`src/rtl/cpu_pkg.sv`:
```
// Shared CPU definitions: default register-file geometry and the write-back
// buffer state encoding.
package cpu_pkg;

   localparam int AW_DEFAULT = 5;
   localparam int DW_DEFAULT = 32;

   typedef enum logic [1:0] {
      IDLE = 2'd0,
      BUSY = 2'd1,
      FULL = 2'd2
   } wb_state_t;

endpackage

```
`src/rtl/wb_fifo.sv`:
```
// Write-back entry storage: circular buffer of (address, data) pairs with
// wrapping pointers and an occupancy count. Entry ports exist only with REG_WRITEBACK_FORWARD_EN.
module wb_fifo
   import cpu_pkg::*;
#(
   parameter int DEPTH = 4,
   parameter int AW    = AW_DEFAULT,
   parameter int DW    = DW_DEFAULT,
   localparam int PTR_W = $clog2(DEPTH),
   localparam int CNT_W = PTR_W + 1
) (
   input  logic             clk,
   input  logic             reset,
   input  logic             push,
   input  logic             pop,
   input  logic [AW-1:0]    wr_addr,
   input  logic [DW-1:0]    wr_data,
   output logic [AW-1:0]    head_addr,
   output logic [DW-1:0]    head_data,
`ifdef REG_WRITEBACK_FORWARD_EN
   output logic [PTR_W-1:0] rd_ptr,
   output logic [AW-1:0]    ent_addr [DEPTH],
   output logic [DW-1:0]    ent_data [DEPTH],
`endif
   output logic [CNT_W-1:0] count
);

   logic [PTR_W-1:0] wr_ptr_q, wr_ptr_d;
   logic [PTR_W-1:0] rd_ptr_q, rd_ptr_d;
   logic [CNT_W-1:0] count_q, count_d;
   logic [AW-1:0]    addr_q [DEPTH];
   logic [AW-1:0]    addr_d [DEPTH];
   logic [DW-1:0]    data_q [DEPTH];
   logic [DW-1:0]    data_d [DEPTH];

   always_comb begin
      wr_ptr_d = wr_ptr_q;
      rd_ptr_d = rd_ptr_q;
      count_d  = count_q;
      addr_d   = addr_q;
      data_d   = data_q;
      if (push) begin
         addr_d[wr_ptr_q] = wr_addr;
         data_d[wr_ptr_q] = wr_data;
         wr_ptr_d         = wr_ptr_q + PTR_W'(1);
      end
      // Power-of-two depth: pointer overflow is the modulo wrap.
      if (pop) begin
         rd_ptr_d = rd_ptr_q + PTR_W'(1);
      end
      case ({push, pop})
         2'b10:   count_d = count_q + CNT_W'(1);
         2'b01:   count_d = count_q - CNT_W'(1);
         default: count_d = count_q;
      endcase
   end

   always_ff @(posedge clk or posedge reset) begin
      if (reset) begin
         wr_ptr_q <= '0;
         rd_ptr_q <= '0;
         count_q  <= '0;
      end else begin
         wr_ptr_q <= wr_ptr_d;
         rd_ptr_q <= rd_ptr_d;
         count_q  <= count_d;
      end
   end

   // Payload needs no reset: the count alone decides which slots are live.
   always_ff @(posedge clk) begin
      addr_q <= addr_d;
      data_q <= data_d;
   end

   assign head_addr = (count_q != '0) ? addr_q[rd_ptr_q] : '0;
   assign head_data = (count_q != '0) ? data_q[rd_ptr_q] : '0;
   assign count     = count_q;

`ifdef REG_WRITEBACK_FORWARD_EN
   assign rd_ptr   = rd_ptr_q;
   assign ent_addr = addr_q;
   assign ent_data = data_q;
`endif

endmodule

```
`src/rtl/reg_writeback.sv`:
```
// Register write-back buffer: queues results, drains them into the register
// file around stalls, and optionally forwards pending data (REG_WRITEBACK_FORWARD_EN).
module reg_writeback
   import cpu_pkg::*;
#(
   parameter int DEPTH = 4,
   parameter int AW    = AW_DEFAULT,
   parameter int DW    = DW_DEFAULT
) (
   input  logic                   clk,
   input  logic                   reset,
   input  logic                   RegWrite,
   input  logic [AW-1:0]          Write_register,
   input  logic [DW-1:0]          Write_data,
   output logic                   wb_ready,
   input  logic                   rf_stall,
   output logic                   rf_we,
   output logic [AW-1:0]          rf_waddr,
   output logic [DW-1:0]          rf_wdata,
   input  logic [AW-1:0]          lookup_reg,
   output logic                   lookup_hit,
   output logic [DW-1:0]          lookup_data,
   output logic [$clog2(DEPTH):0] pending
);

   localparam int PTR_W = $clog2(DEPTH);
   localparam int CNT_W = PTR_W + 1;
   localparam logic [CNT_W-1:0] FULL_CNT = CNT_W'(DEPTH);

   wb_state_t        state_q, state_d;
   logic             push;
   logic             pop;
   logic [CNT_W-1:0] count;
   logic [AW-1:0]    head_addr;
   logic [DW-1:0]    head_data;

`ifdef REG_WRITEBACK_FORWARD_EN
   logic [PTR_W-1:0] rd_ptr;
   logic [AW-1:0]    ent_addr [DEPTH];
   logic [DW-1:0]    ent_data [DEPTH];
   logic [PTR_W-1:0] idx;
`endif

   // Register 0 is hardwired zero: the handshake completes but nothing is stored.
   assign wb_ready = !reset && (count < FULL_CNT);
   assign push     = RegWrite && wb_ready && (Write_register != '0);
   assign rf_we    = !reset && (count != '0) && !rf_stall;
   assign pop      = rf_we;
   assign rf_waddr = head_addr;
   assign rf_wdata = head_data;
   assign pending  = count;

   wb_fifo #(
      .DEPTH (DEPTH),
      .AW    (AW),
      .DW    (DW)
   ) u_fifo (
      .clk       (clk),
      .reset     (reset),
      .push      (push),
      .pop       (pop),
      .wr_addr   (Write_register),
      .wr_data   (Write_data),
      .head_addr (head_addr),
      .head_data (head_data),
`ifdef REG_WRITEBACK_FORWARD_EN
      .rd_ptr    (rd_ptr),
      .ent_addr  (ent_addr),
      .ent_data  (ent_data),
`endif
      .count     (count)
   );

   always_comb begin
      state_d = state_q;
      case (state_q)
         IDLE: if (push) state_d = BUSY;
         BUSY: begin
            if (push && !pop && (count == FULL_CNT - CNT_W'(1))) begin
               state_d = FULL;
            end else if (pop && !push && (count == CNT_W'(1))) begin
               state_d = IDLE;
            end
         end
         FULL: if (pop) state_d = BUSY;
         default: state_d = IDLE;
      endcase
   end

   always_ff @(posedge clk or posedge reset) begin
      if (reset) begin
         state_q <= IDLE;
      end else begin
         state_q <= state_d;
      end
   end

`ifdef REG_WRITEBACK_FORWARD_EN
   // Scan oldest to youngest so the last match wins.
   always_comb begin
      lookup_hit  = 1'b0;
      lookup_data = '0;
      idx         = '0;
      for (int i = 0; i < DEPTH; i++) begin
         idx = rd_ptr + PTR_W'(i);
         if ((CNT_W'(i) < count) && (lookup_reg != '0) && (ent_addr[idx] == lookup_reg)) begin
            lookup_hit  = 1'b1;
            lookup_data = ent_data[idx];
         end
      end
   end
`else
   logic unused_lookup;
   assign unused_lookup = ^lookup_reg;
   assign lookup_hit    = 1'b0;
   assign lookup_data   = '0;
`endif

endmodule

```
`config.mk`:
```
export PLATFORM = asap7
export DESIGN_NAME = reg_writeback
export DESIGN_NICKNAME = d
export VERILOG_FILES = /design/src/rtl/cpu_pkg.sv /design/src/rtl/wb_fifo.sv /design/src/rtl/reg_writeback.sv
export SDC_FILE = /design/constraint.sdc
export NUM_CORES = 1
export LEC_CHECK = 0
export BUFFER_PORTS_ARGS = -buffer_cell BUFx2_ASAP7_75t_R
export CORE_MARGIN = 2.5
export CORE_UTILIZATION = 50
export CORNER = TC
export CTS_CLUSTER_DIAMETER = 50
export CTS_CLUSTER_SIZE = 14
export DETAILED_ROUTE_END_ITERATION = 7
export GPL_TIMING_DRIVEN = 0
export PLACE_DENSITY = 0.73
export SLEW_MARGIN = 25
export SYNTH_ARGS = -nofsm -noshare
export SYNTH_HDL_FRONTEND = slang
export SYNTH_SLANG_ARGS = --single-unit
```
`constraint.sdc`:
```
# times in ps, capacitances in fF
create_clock -name clk -period 280 [get_ports clk]
set_input_delay 14 -clock clk [delete_from_list [all_inputs] [get_ports clk]]
set_output_delay 14 -clock clk [all_outputs]
set_load 5 [all_outputs]
```
==> metrics.md, run 1 <==
| Metric | Value |
|---|---|
| Final Util | 0.678 |
| Root buffer cell | BUFx4 |
| Worst skew pair latency | 86 ps |
| Initial Utilization | 0.515 |
| CTS Buf Count | 17 |
| Total GRT Usage | 0.0779 |
| NumNets Final | 1173 |
| Min setup slack post-route | -41.3 ps |
| Global-route wire length before repair | just under 4000 um |
| Crit-path max cell delay | roughly 59 ps |
| Worst Tran Pin Value | between 60 and 70 ps |
| Instance area at placement | 118 sq um |
| CP Capture Type | primary output |
| Post-DP HPWL | 1710 um |
| Clock transition at path regs | 16 ps |
| Complex-gate fraction of the synthesized area | 0.243 |
| Fraction of layout instances using a drive strength above 1 | 0.444 |
| Syn avg cell area | ~0.13 sq um |
| Adder-cell area share of the yosys netlist | 0 |
| Worst min path class | in2async |
| Pwr dens | 32300 nW/um^2 |
| Endpoints failing hold | 0 |
| Gpl congestion | 0.545 |
| ANT cells | 0 |
| I/O Buffers | between 80 and 90 |
| WL final | 2600 um |
| Sequential-to-total area share from yosys stat | 0.426 |
| CTS tree | done |
| Crit path buf inv count | 4 |
| Largest net degree at the start of global routing | 17 |
| FMAX | 3110 MHz |
| MaxCap Viol Count | 0 |
| Status | finished, violations left |
| Cell Rows | 53 |
| Commonest non-fill, non-tap cell in the layout | BUFx2 |
| Vias/cell | 6.51 |
| Total power | 0.00457 W |
| Vias in the first global route | 7516 |
| Vias after detailed routing | 8110 |
| Xor/xnor share of the synthesized area | 0.00896 |
| RSZ-0062 raised after global routing | yes |
| Synthesized area | 107 sq um |
| Worst vdd ir | 9.93 mV |
| Die ar. | 386 sq um |
| M2 WL | 976 um |
| Minimum clock period | 321 ps |
| Largest family of logic cells by synthesized area | compound AO/OA/AOI/OAI gates |
| WL/cell | approximately 2.1 um |
| Die W | about 20 um |
| Routed Antenna Nets | 0 |
| GRT overflow | 0 |
| Largest fanout on the critical path | 7 |
| Setup Skew | approximately 5.9 ps |
| Worst-case clock buffer depth | 2 |
| Relative max-transition margin | 0.803 |
| Yosys synthesis warning count | 1 |
| WP data required | 266 ps |
| Final period util | 1.15 |
| Critical Path Start Type | flop |
| Vert. Die Dim | 19.7 um |
| Post-synthesis simple-gate area fraction | 0.195 |
| Clk sinks | 155 |
| Leakage power | roughly 140 nW |
| IO Pins | 121 |
| Final instance area | 141 sq um |
| Slowest CP cell | DFFASRHQNx1 |
| Most frequent cells in the layout | BUFx2, DFFHQNx1, NOR2x1, AO21x1, INVx1 |
| # H-tree levels | 4 |
| Critical path data arrival time | ~310 ps |
| Setup_tns | -1643 ps |
| Core area | 209 sq um |
| Residual DRC | 0 |
| M4 routed WL | 282 um |
| Endpoints failing setup | 73 |
| Final Max Tran Viols | 0 |
| Synthesized instance count | 841 |
| M3 WL post-DR | roughly 1300 um |
| Filler cells | 1111 |
| Synth-to-layout area growth | 31.6% |
| CP delay by family, top | buffers and inverters |
| Drt first-iter violations | 179 |
| Violated checks | negative setup slack |
| Worst setup path class | reg2out |
| Count of different cell masters after synthesis | 29 |
| DRT Pass-1 Iters | 4 |
| Most used cell along the critical path | BUFx6f |
| Worst-path cell chain | BUFx6f, BUFx12f, BUFx6f, NAND2x1, OA211x2, OA21x2, BUFx6f |
| Post-synthesis register bit count | roughly 160 |
logic make-up (layout without fill, tap and decap cells):
family | count (synthesis) | after routing
AO/OA/AOI/OAI | 264 | 264
flip-flops | 155 | 155
AND/OR/NAND/NOR | 236 | 236
other | 2 | 40
buffers and inverters | 178 | 438
XOR/XNOR | 6 | 6
synth_stat cells, drive strengths merged:
cell / instances / area (sq um)
NAND2: 76 / 6.65
AND4: 1 / 0.102
NOR2: 150 / 13.1
NAND3: 1 / 0.160
XNOR2: 5 / 0.802
AND2: 1 / 0.0875
TIEHI: 1 / 0.0437
AO21: 148 / 13.2
OR3: 1 / 0.0875
AND3: 4 / 0.496
OR5: 1 / 0.117
OAI21: 1 / 0.117
BUF: 94 / 9.83
DFFASRHQN: 7 / 2.65
INV: 84 / 3.69
OR4: 1 / 0.102
OA211: 74 / 8.63
XOR2: 1 / 0.160
DFFHQN: 148 / 43.2
TIELO: 1 / 0.0437
OA21: 41 / 4.18
routing by layer:
| layer | track usage | up-vias | share of wire |
|---|---|---|---|
| M1 | - | 3236 | - |
| M2 | 0.172 | 4294 | 0.38 |
| M3 | 0.158 | 493 | 0.49 |
| M4 | 0.0286 | 87 | 0.11 |
| M5 | 0.0198 | 0 | 0.029 |
| M6 | 0 | 0 | 0 |
| M7 | 0 | - | 0 |
worst min-delay path: cells and delay by family:
family / cells / cell delay (ps)
buf+inv: 6 / 106
worst paths after layout:
| check | to | from | cells past startpoint | slack, ps |
|---|---|---|---|---|
| max | rf_waddr[2] | u_fifo.rd_ptr_q[0] | 7 | -41 |
| min | u_fifo.wr_ptr_q[0] | reset | 6 | 4 |
| max reg2reg | u_fifo.data_q[39] | u_fifo.count[2] | 9 | -9 |
| min reg2reg | u_fifo.data_q[81] | u_fifo.data_q[81] | 2 | 71 |
| max in group asynchronous | u_fifo.rd_ptr_q[0] | reset | 6 | 249 |
| min in group clk | u_fifo.data_q[99] | Write_data[3] | 5 | 5 |
timing repair:
item,4_1_cts,5_1_grt
hold endpoints to repair,158,0
gates cloned,1,9
hold buffers,120,0
pin swaps,0,3
setup buffers,5,13
resized for setup,129,68
setup endpoints to repair,38,150
metrics by stage:
stage	instances	hold WS, ps	worst slack [ps]
6_report	1245	3.73	-41.3
2_1_floorplan	879	1.25	25.0
3_3_place_gp	1067	24.6	1.03
3_5_place_dp	1067	25.5	-1.18
4_1_cts	1224	1.79	-42.0
5_1_grt	1245	1.79	-53.8
power by group:
| part | internal [W] | total, W | switching (W) |
|---|---|---|---|
| logic | 0.00132 | 0.00237 | 0.00105 |
| clock network | 0.000425 | 0.000682 | 0.000257 |
| registers | 0.00126 | 0.00151 | 0.000256 |
| total | 0.00300 | 0.00457 | 0.00156 |
area by class of cell:
class / count / area, sq um / area share
clock buffers: 26 / 5.60 / 0.0396
clock inverters: 5 / 0.423 / 0.00299
tie cells: 40 / 1.75 / 0.0124
repair buffers: 229 / 20.2 / 0.143
flip-flops and latches: 155 / 45.8 / 0.324
multi-input cells: 506 / 48.7 / 0.344
inverters: 84 / 3.70 / 0.0262
plain buffers: 94 / 12.2 / 0.0862
well taps: 106 / 3.09 / 0.0219
registers in the layout, indices dropped and copies added (netlist names):
register,flops
u_fifo.addr_q,20
u_fifo.count,3
u_fifo.data_q,128
u_fifo.rd_ptr_q,2
u_fifo.wr_ptr_q,2
Power figures use the tool's default switching activity.
==> run 2, diff against run 1 <==
--- a/config.mk
+++ b/config.mk
@@ -6,14 +6,16 @@
 export NUM_CORES = 1
 export LEC_CHECK = 0
 export BUFFER_PORTS_ARGS = -buffer_cell BUFx2_ASAP7_75t_R
+export CELL_PAD_IN_SITES_DETAIL_PLACEMENT = 1
+export CELL_PAD_IN_SITES_GLOBAL_PLACEMENT = 1
 export CORE_MARGIN = 2.5
-export CORE_UTILIZATION = 50
+export CORE_UTILIZATION = 46
 export CORNER = TC
 export CTS_CLUSTER_DIAMETER = 50
 export CTS_CLUSTER_SIZE = 14
 export DETAILED_ROUTE_END_ITERATION = 7
 export GPL_TIMING_DRIVEN = 0
-export PLACE_DENSITY = 0.73
+export PLACE_DENSITY_LB_ADDON = 0.1
 export SLEW_MARGIN = 25
 export SYNTH_ARGS = -nofsm -noshare
 export SYNTH_HDL_FRONTEND = slang
==> metrics.md, run 2 (synthesis results as in run 1) <==
| Metric | Value |
|---|---|
| Status | finished, violations left (unchanged) |
| Violated checks | negative setup slack (unchanged) |
| Net switching power | 0.00159 W (was 0.00156 W) |
| FMAX | 3130 MHz (was 3110 MHz) |
| Fraction of layout instances using a drive strength above 1 | 0.440 (was 0.444) |
| WL final | 2800 um (was 2600 um) |
| Setup Skew | 5.55 ps (was 5.90 ps) |
| Cell Rows | 55 (was 53) |
| Worst Tran Pin Value | 62.8 ps (was 63.0 ps) |
| M4 Resource Use GR | 0.0322 (was 0.0286) |
| MaxCap Viol Count | 0 (unchanged) |
| Leakage power | 133 nW (was 137 nW) |
| Drt first-iter violations | 151 (was 179) |
| Largest fanout on the critical path | 10 (was 7) |
| Total power | 0.00455 W (was 0.00457 W) |
| Synth-to-layout area growth | 30.5% (was 31.6%) |
| Clk sinks | 155 (unchanged) |
| Worst skew pair latency | 84 ps (was 86 ps) |
| Critical path data arrival time | 305 ps (was 307 ps) |
| Most used cell along the critical path | BUFx3 (was BUFx6f) |
| Vias/cell | 6.35 (was 6.51) |
| Worst-path cell chain | BUFx6f, BUFx3, NAND2x1, OA211x2, OA21x2, BUFx3 (was BUFx6f, BUFx12f, BUFx6f, NAND2x1, OA211x2, OA21x2, BUFx6f) |
| Relative max-transition margin | 0.804 (was 0.803) |
| Final Max Tran Viols | 0 (unchanged) |
| Critical Path Sink | rf_wdata[0] (was rf_waddr[2]) |
| Routed Antenna Nets | 0 (unchanged) |
| Power Internal | 0.00296 W (was 0.00300 W) |
| Vias in the first global route | 7841 (was 7516) |
| ANT cells | 0 (unchanged) |
| Min setup slack post-route | -39.5 ps (was -41.3 ps) |
| Gpl congestion | 0.532 (was 0.545) |
| I/O Buffers | 82 (unchanged) |
| IO Pins | 121 (unchanged) |
| Worst vdd ir | 10.3 mV (was 9.93 mV) |
| Final period util | 1.14 (was 1.15) |
| Crit-path max cell delay | 59 ps (about the same) |
| DRT Pass-1 Iters | 4 (unchanged) |
| Worst reg2reg setup slack | -0.5 ps (was -9 ps) |
| Endpoints failing setup | 38 (was 73) |
| M2 Use GR | 0.168 (was 0.172) |
| Root buffer cell | BUFx4 (unchanged) |
| CP Launch Point | u_fifo.rd_ptr_q[0] (unchanged) |
| Combinational share of power | 0.525 (was 0.520) |
| Vias after detailed routing | 7901 (was 8110) |
| Vert. Die Dim | 20.3 um (was 19.7 um) |
| CTS Buf Count | 17 (unchanged) |
| WL/cell | 2.25 um (was 2.09 um) |
| Max reg flops | 128 (unchanged) |
| Most frequent cells in the layout | BUFx2, NOR2x1, DFFHQNx1, AO21x1, INVx1 (was BUFx2, DFFHQNx1, NOR2x1, AO21x1, INVx1) |
| Post-DP HPWL | 1820 um (was 1710 um) |
| Clock transition at path regs | 18 ps (was 16 ps) |
| NumNets Final | 1168 (was 1173) |
| RSZ-0062 raised after global routing | yes (unchanged) |
| Core area | 226 sq um (was 209 sq um) |
| Switching part of the total | 0.350 (was 0.342) |
| GRT overflow | 0 (unchanged) |
| GR M3 Demand/Resource | 0.165 (was 0.158) |
| CP Capture Type | primary output (unchanged) |
| Global route hottest layer | M2 (unchanged) |
| Global-route wire length before repair | 4190 um (was 3870 um) |
| Reg-to-Reg End | u_fifo.data_q[0] (was u_fifo.data_q[39]) |
| Commonest non-fill, non-tap cell in the layout | BUFx2 (unchanged) |
| WP data required | 266 ps (about the same) |
| Pwr dens | 32500 nW/um^2 (was 32300 nW/um^2) |
| # H-tree levels | 4 (unchanged) |
| Worst setup path class | reg2out (unchanged) |
| WHS Path Cells | 5 |
| Total GRT Usage | 0.0802 (was 0.0779) |
| Sequential Power Share | 0.332 (was 0.331) |
| Reg2reg start | u_fifo.count[2] (unchanged) |
| Cell count of the worst reg-to-reg path | 9 (unchanged) |
| Worst min path class | in2reg (was in2async) |
| Clk pwr share | 0.143 (was 0.149) |
| Die ar. | 411 sq um (was 386 sq um) |
| Die W | 20.3 um (was 19.7 um) |
| Endpoints failing hold | 0 (unchanged) |
| Worst-case clock buffer depth | 2 (unchanged) |
| Slowest CP cell | DFFASRHQNx1 (unchanged) |
| Largest net degree at the start of global routing | 17 (unchanged) |
| Filler cells | 1729 (was 1111) |
| Biggest register | u_fifo.data_q (unchanged) |
| CTS tree | done (unchanged) |
| Critical Path Start Type | flop (unchanged) |
| Minimum clock period | 319 ps (was 321 ps) |
| Residual DRC | 0 (unchanged) |
| Initial Utilization | 0.475 (was 0.515) |
| Setup_tns | -1353 ps (was -1643 ps) |
-- run 2: cell types whose count changed in the layout (fill, tap and decap cells not counted), sizes merged --
cell     delta
BUF         -8
CKINVDC     +1
INV         +3
-- run 2: layout make-up --
class,count,area (sq um),area share
clock buffers,23,4.80,0.0342
inverters,84,3.70,0.0264
repair buffers,224,19.4,0.138
well taps,110,3.21,0.0229
tie cells,40,1.75,0.0125
multi-input cells,506,48.4,0.345
flip-flops and latches,155,45.8,0.327
clock inverters,9,1.08,0.00770
plain buffers,94,12.1,0.0861
-- run 2: worst min-delay path by stage --
stage	from	endpoint
CTS	rf_stall	u_fifo.count[2]
finish	Write_data[3]	u_fifo.data_q[99]
detailed placement	reset	u_fifo.count[1]
floorplan	reset	u_fifo.count[0]
global placement	reset	u_fifo.count[1]
global route	Write_data[3]	u_fifo.data_q[3]
-- run 2: through the flow --
stage                     std cells  cell area [sq um]  worst slack [ps]  hold slack (ps)  utilization
after CTS                      1232                137             -42.4             1.31        0.604
after global placement         1071                118             -1.07             25.6        0.523
final                          1245                140             -39.5             4.82        0.620
after floorplan                 879                109              25.0             1.25            -
after detailed placement       1071                118            -0.497             26.1        0.523
after global routing           1245                140             -51.1            0.190        0.620
-- run 2: metal layers --
layer,vias to the layer above,part of all wire,wire (um)
M5,0,0.035,99
M3,324,0.48,1350
M6,0,0,0
M2,4280,0.39,1090
M1,3227,-,-
M7,-,0,0
M4,70,0.090,252
-- run 2: repair_timing --
item / in CTS / in global routing
hold endpoints to repair: 158 / 0
cloned: 1 / 7
gates resized for setup: 118 / 68
setup endpoints to repair: 38 / 159
pin swaps: 1 / 0
setup buffers: 6 / 6
hold buffers: 122 / 0
-- run 2: power by group through the flow --
stage | clock (W) | sequential, W | combinational (W)
after global routing | 0.000672 | 0.00153 | 0.00249
after detailed placement | 0 | 0.00153 | 0.00201
after CTS | 0.000653 | 0.00151 | 0.00230
final | 0.000651 | 0.00151 | 0.00239
after global placement | 0 | 0.00153 | 0.00200
after floorplan | 0 | 0.00151 | 0.00165
-- run 2: worst max-delay path, delay by kind of cell, from the launching register on --
kind / cells / cell delay [ps]
AO/OA/AOI/OAI: 2 / 61
buffers and inverters: 3 / 79
flip-flops: 1 / 59
AND/OR/NAND/NOR: 1 / 13
==> run 3, diff against run 2 <==
--- a/config.mk
+++ b/config.mk
@@ -9,8 +9,9 @@
 export CELL_PAD_IN_SITES_DETAIL_PLACEMENT = 1
 export CELL_PAD_IN_SITES_GLOBAL_PLACEMENT = 1
 export CORE_MARGIN = 2.5
-export CORE_UTILIZATION = 46
+export CORE_UTILIZATION = 47
 export CORNER = TC
+export CTS_BUF_LIST = BUFx8_ASAP7_75t_R
 export CTS_CLUSTER_DIAMETER = 50
 export CTS_CLUSTER_SIZE = 14
 export DETAILED_ROUTE_END_ITERATION = 7
==> metrics.md, run 3 (synthesis results as in run 1) <==
| Metric | Value |
|---|---|
| FMAX | 3290 MHz (was 3130 MHz) |
| Worst vdd ir | 9.14 mV (was 10.3 mV) |
| Clock transition at path regs | 17 ps (was 18 ps) |
| Cell Rows | 55 (unchanged) |
| NumNets Final | 1133 (was 1168) |
| WL/cell | 2.35 um (was 2.25 um) |
| DRT Pass-1 Iters | 2 (was 4) |
| Die ar. | 405 sq um (was 411 sq um) |
| Register area | 45.8 sq um (unchanged) |
| Filler cells | 1671 (was 1729) |
| Final period util | 1.09 (was 1.14) |
| Die W | 20.1 um (was 20.3 um) |
| Slowest CP cell | DFFASRHQNx1 (unchanged) |
| Violated checks | negative setup slack (unchanged) |
| Worst skew pair latency | 64 ps (was 84 ps) |
| Pre-CTS WS | -3.26 ps (was -0.497 ps) |
| Total power | 0.00441 W (was 0.00455 W) |
| Root buffer cell | BUFx8 (was BUFx4) |
| CP delay by family, top | buffers and inverters (unchanged) |
| Most frequent cells in the layout | BUFx2, NOR2x1, DFFHQNx1, AO21x1, INVx1 (unchanged) |
| Clk sinks | 155 (unchanged) |
| IO Pins | 121 (unchanged) |
| Post-DP HPWL | 1800 um (was 1820 um) |
| Net switching power | 0.00159 W (about the same) |
| Worst-path cell chain | BUFx6f, BUFx12f, BUFx12f, NAND2x2, OA211x2, OA21x2, BUFx6f (was BUFx6f, BUFx3, NAND2x1, OA211x2, OA21x2, BUFx3) |
| Max reg flops | 128 (unchanged) |
| Routed Antenna Nets | 0 (unchanged) |
| Vias after detailed routing | 8065 (was 7901) |
| CTS tree | done (unchanged) |
| Switching part of the total | 0.362 (was 0.350) |
| Leakage power | 131 nW (was 133 nW) |
| Drt first-iter violations | 186 (was 151) |
| Sequential Power Share | 0.343 (was 0.332) |
| Relative max-transition margin | 0.798 (was 0.804) |
| I/O Buffers | 82 (unchanged) |
| Combinational share of power | 0.542 (was 0.525) |
| Critical Path Start Type | flop (unchanged) |
| Worst Tran Pin Value | 64.5 ps (was 62.8 ps) |
| CP Capture Type | primary output (unchanged) |
| Crit-path max cell delay | 59 ps (about the same) |
| RSZ-0062 raised after global routing | yes (unchanged) |
| MaxCap Viol Count | 0 (unchanged) |
| Vias in the first global route | 7635 (was 7841) |
| Core area | 224 sq um (was 226 sq um) |
| ANT cells | 0 (unchanged) |
| Synth-to-layout area growth | 27.7% (was 30.5%) |
| Largest net degree at the start of global routing | 17 (unchanged) |
| Vert. Die Dim | 20.1 um (was 20.3 um) |
| Setup_tns | -752 ps (was -1353 ps) |
| Residual DRC | 0 (unchanged) |
| Multi-input gate area | 48.7 sq um (was 48.4 sq um) |
| Total GRT Usage | 0.0796 (was 0.0802) |
| Commonest non-fill, non-tap cell in the layout | BUFx2 (unchanged) |
| Instance area at placement | 118 sq um (unchanged) |
| Status | finished, violations left (unchanged) |
| Min setup slack post-route | -24.3 ps (was -39.5 ps) |
| Worst setup path class | reg2out (unchanged) |
| Critical path data arrival time | 290 ps (was 305 ps) |
| # H-tree levels | 4 (unchanged) |
| Worst min path class | in2reg (unchanged) |
| Initial Utilization | 0.480 (was 0.475) |
| Crit path buf inv count | 4 (was 3) |
| Minimum clock period | 304 ps (was 319 ps) |
| Power Internal | 0.00281 W (was 0.00296 W) |
| Endpoints failing setup | 37 (was 38) |
| Final instance area | 137 sq um (was 140 sq um) |
| Worst-case clock buffer depth | 2 (unchanged) |
| WL final | 2840 um (was 2800 um) |
| WP data required | 266 ps (about the same) |
| GRT overflow | 0 (unchanged) |
| Vias/cell | 6.67 (was 6.35) |
| Hold Worst Slack | 6.60 ps (was 4.82 ps) |
| Fraction of layout instances using a drive strength above 1 | 0.423 (was 0.440) |
| Largest fanout on the critical path | 7 (was 10) |
| Clk pwr share | 0.115 (was 0.143) |
| Pwr dens | 32100 nW/um^2 (was 32500 nW/um^2) |
| Global-route wire length before repair | 4120 um (was 4190 um) |
| Endpoints failing hold | 0 (unchanged) |
| Final Max Tran Viols | 0 (unchanged) |
| Gpl congestion | 0.527 (was 0.532) |
| Biggest register | u_fifo.data_q (unchanged) |
| CTS Buf Count | 17 (unchanged) |
| Setup Skew | 4.57 ps (was 5.55 ps) |
[run 3: cell count changes in the layout (fill, tap and decap cells not counted), sizes merged]
cell and delta:
INV +4, BUF -40
[run 3: worst paths after layout]
path / start / endpoint / slack [ps] / cells past startpoint
max: u_fifo.rd_ptr_q[0] / rf_wdata[8] / -24 / 7
min: rf_stall / u_fifo.count[2] / 7 / 5
max reg2reg: u_fifo.count[2] / u_fifo.data_q[80] / 6 / 8
min reg2reg: u_fifo.data_q[95] / u_fifo.data_q[95] / 71 / 2
max in group asynchronous: reset / u_fifo.rd_ptr_q[1] / 249 / 5
min in group asynchronous: reset / u_fifo.count[0] / 9 / 5
[run 3: worst reg2reg max path: stages, from the launching register on]
cell         delay [ps]
DFFASRHQNx1          66
BUFx3                28
AND4x1               32
BUFx6f               22
AND3x4               35
BUFx12f              24
BUFx6f               25
NOR2x1               12
AO21x1               24
[run 3: through the flow]
| stage | instances | utilization |
|---|---|---|
| 2_1_floorplan | 879 | - |
| 3_3_place_gp | 1071 | 0.529 |
| 3_5_place_dp | 1071 | 0.529 |
| 4_1_cts | 1188 | 0.595 |
| 5_1_grt | 1209 | 0.613 |
| 6_report | 1209 | 0.613 |
[run 3: per-layer routing]
| metal | routed length (um) | global-route usage | up-vias |
|---|---|---|---|
| M2 | 1140 | 0.175 | 4439 |
| M6 | 0 | 0 | 0 |
| M5 | 89 | 0.0202 | 0 |
| M7 | 0 | 0 | - |
| M3 | 1370 | 0.162 | 400 |
| M1 | - | - | 3156 |
| M4 | 236 | 0.0290 | 70 |
[run 3: what timing repair did]
| action | 4_1_cts | 5_1_grt |
|---|---|---|
| hold endpoints to repair | 155 | 0 |
| gates cloned | 2 | 11 |
| pin swaps | 3 | 11 |
| hold buffers | 78 | 0 |
| setup buffers | 6 | 10 |
| setup endpoints to repair | 37 | 164 |
| gates resized for setup | 147 | 56 |
[run 3: cell type report]
cell class | count | area share
Buffer | 94 | 0.0900
Clock buffer | 18 | 0.0229
Clock inverter | 13 | 0.00999
Inverter | 84 | 0.0270
Multi-Input combinational cell | 506 | 0.355
Sequential cell | 155 | 0.334
Tap cell | 110 | 0.0234
Tie cell | 40 | 0.0127
Timing Repair Buffer | 189 | 0.126
[run 3: power groups by stage]
stage,clock network (W),registers [W],logic [W]
floorplan,0,0.00151,0.00165
global placement,0,0.00153,0.00200
detailed placement,0,0.00153,0.00201
CTS,0.000508,0.00151,0.00236
global route,0.000528,0.00153,0.00249
finish,0.000506,0.00151,0.00239
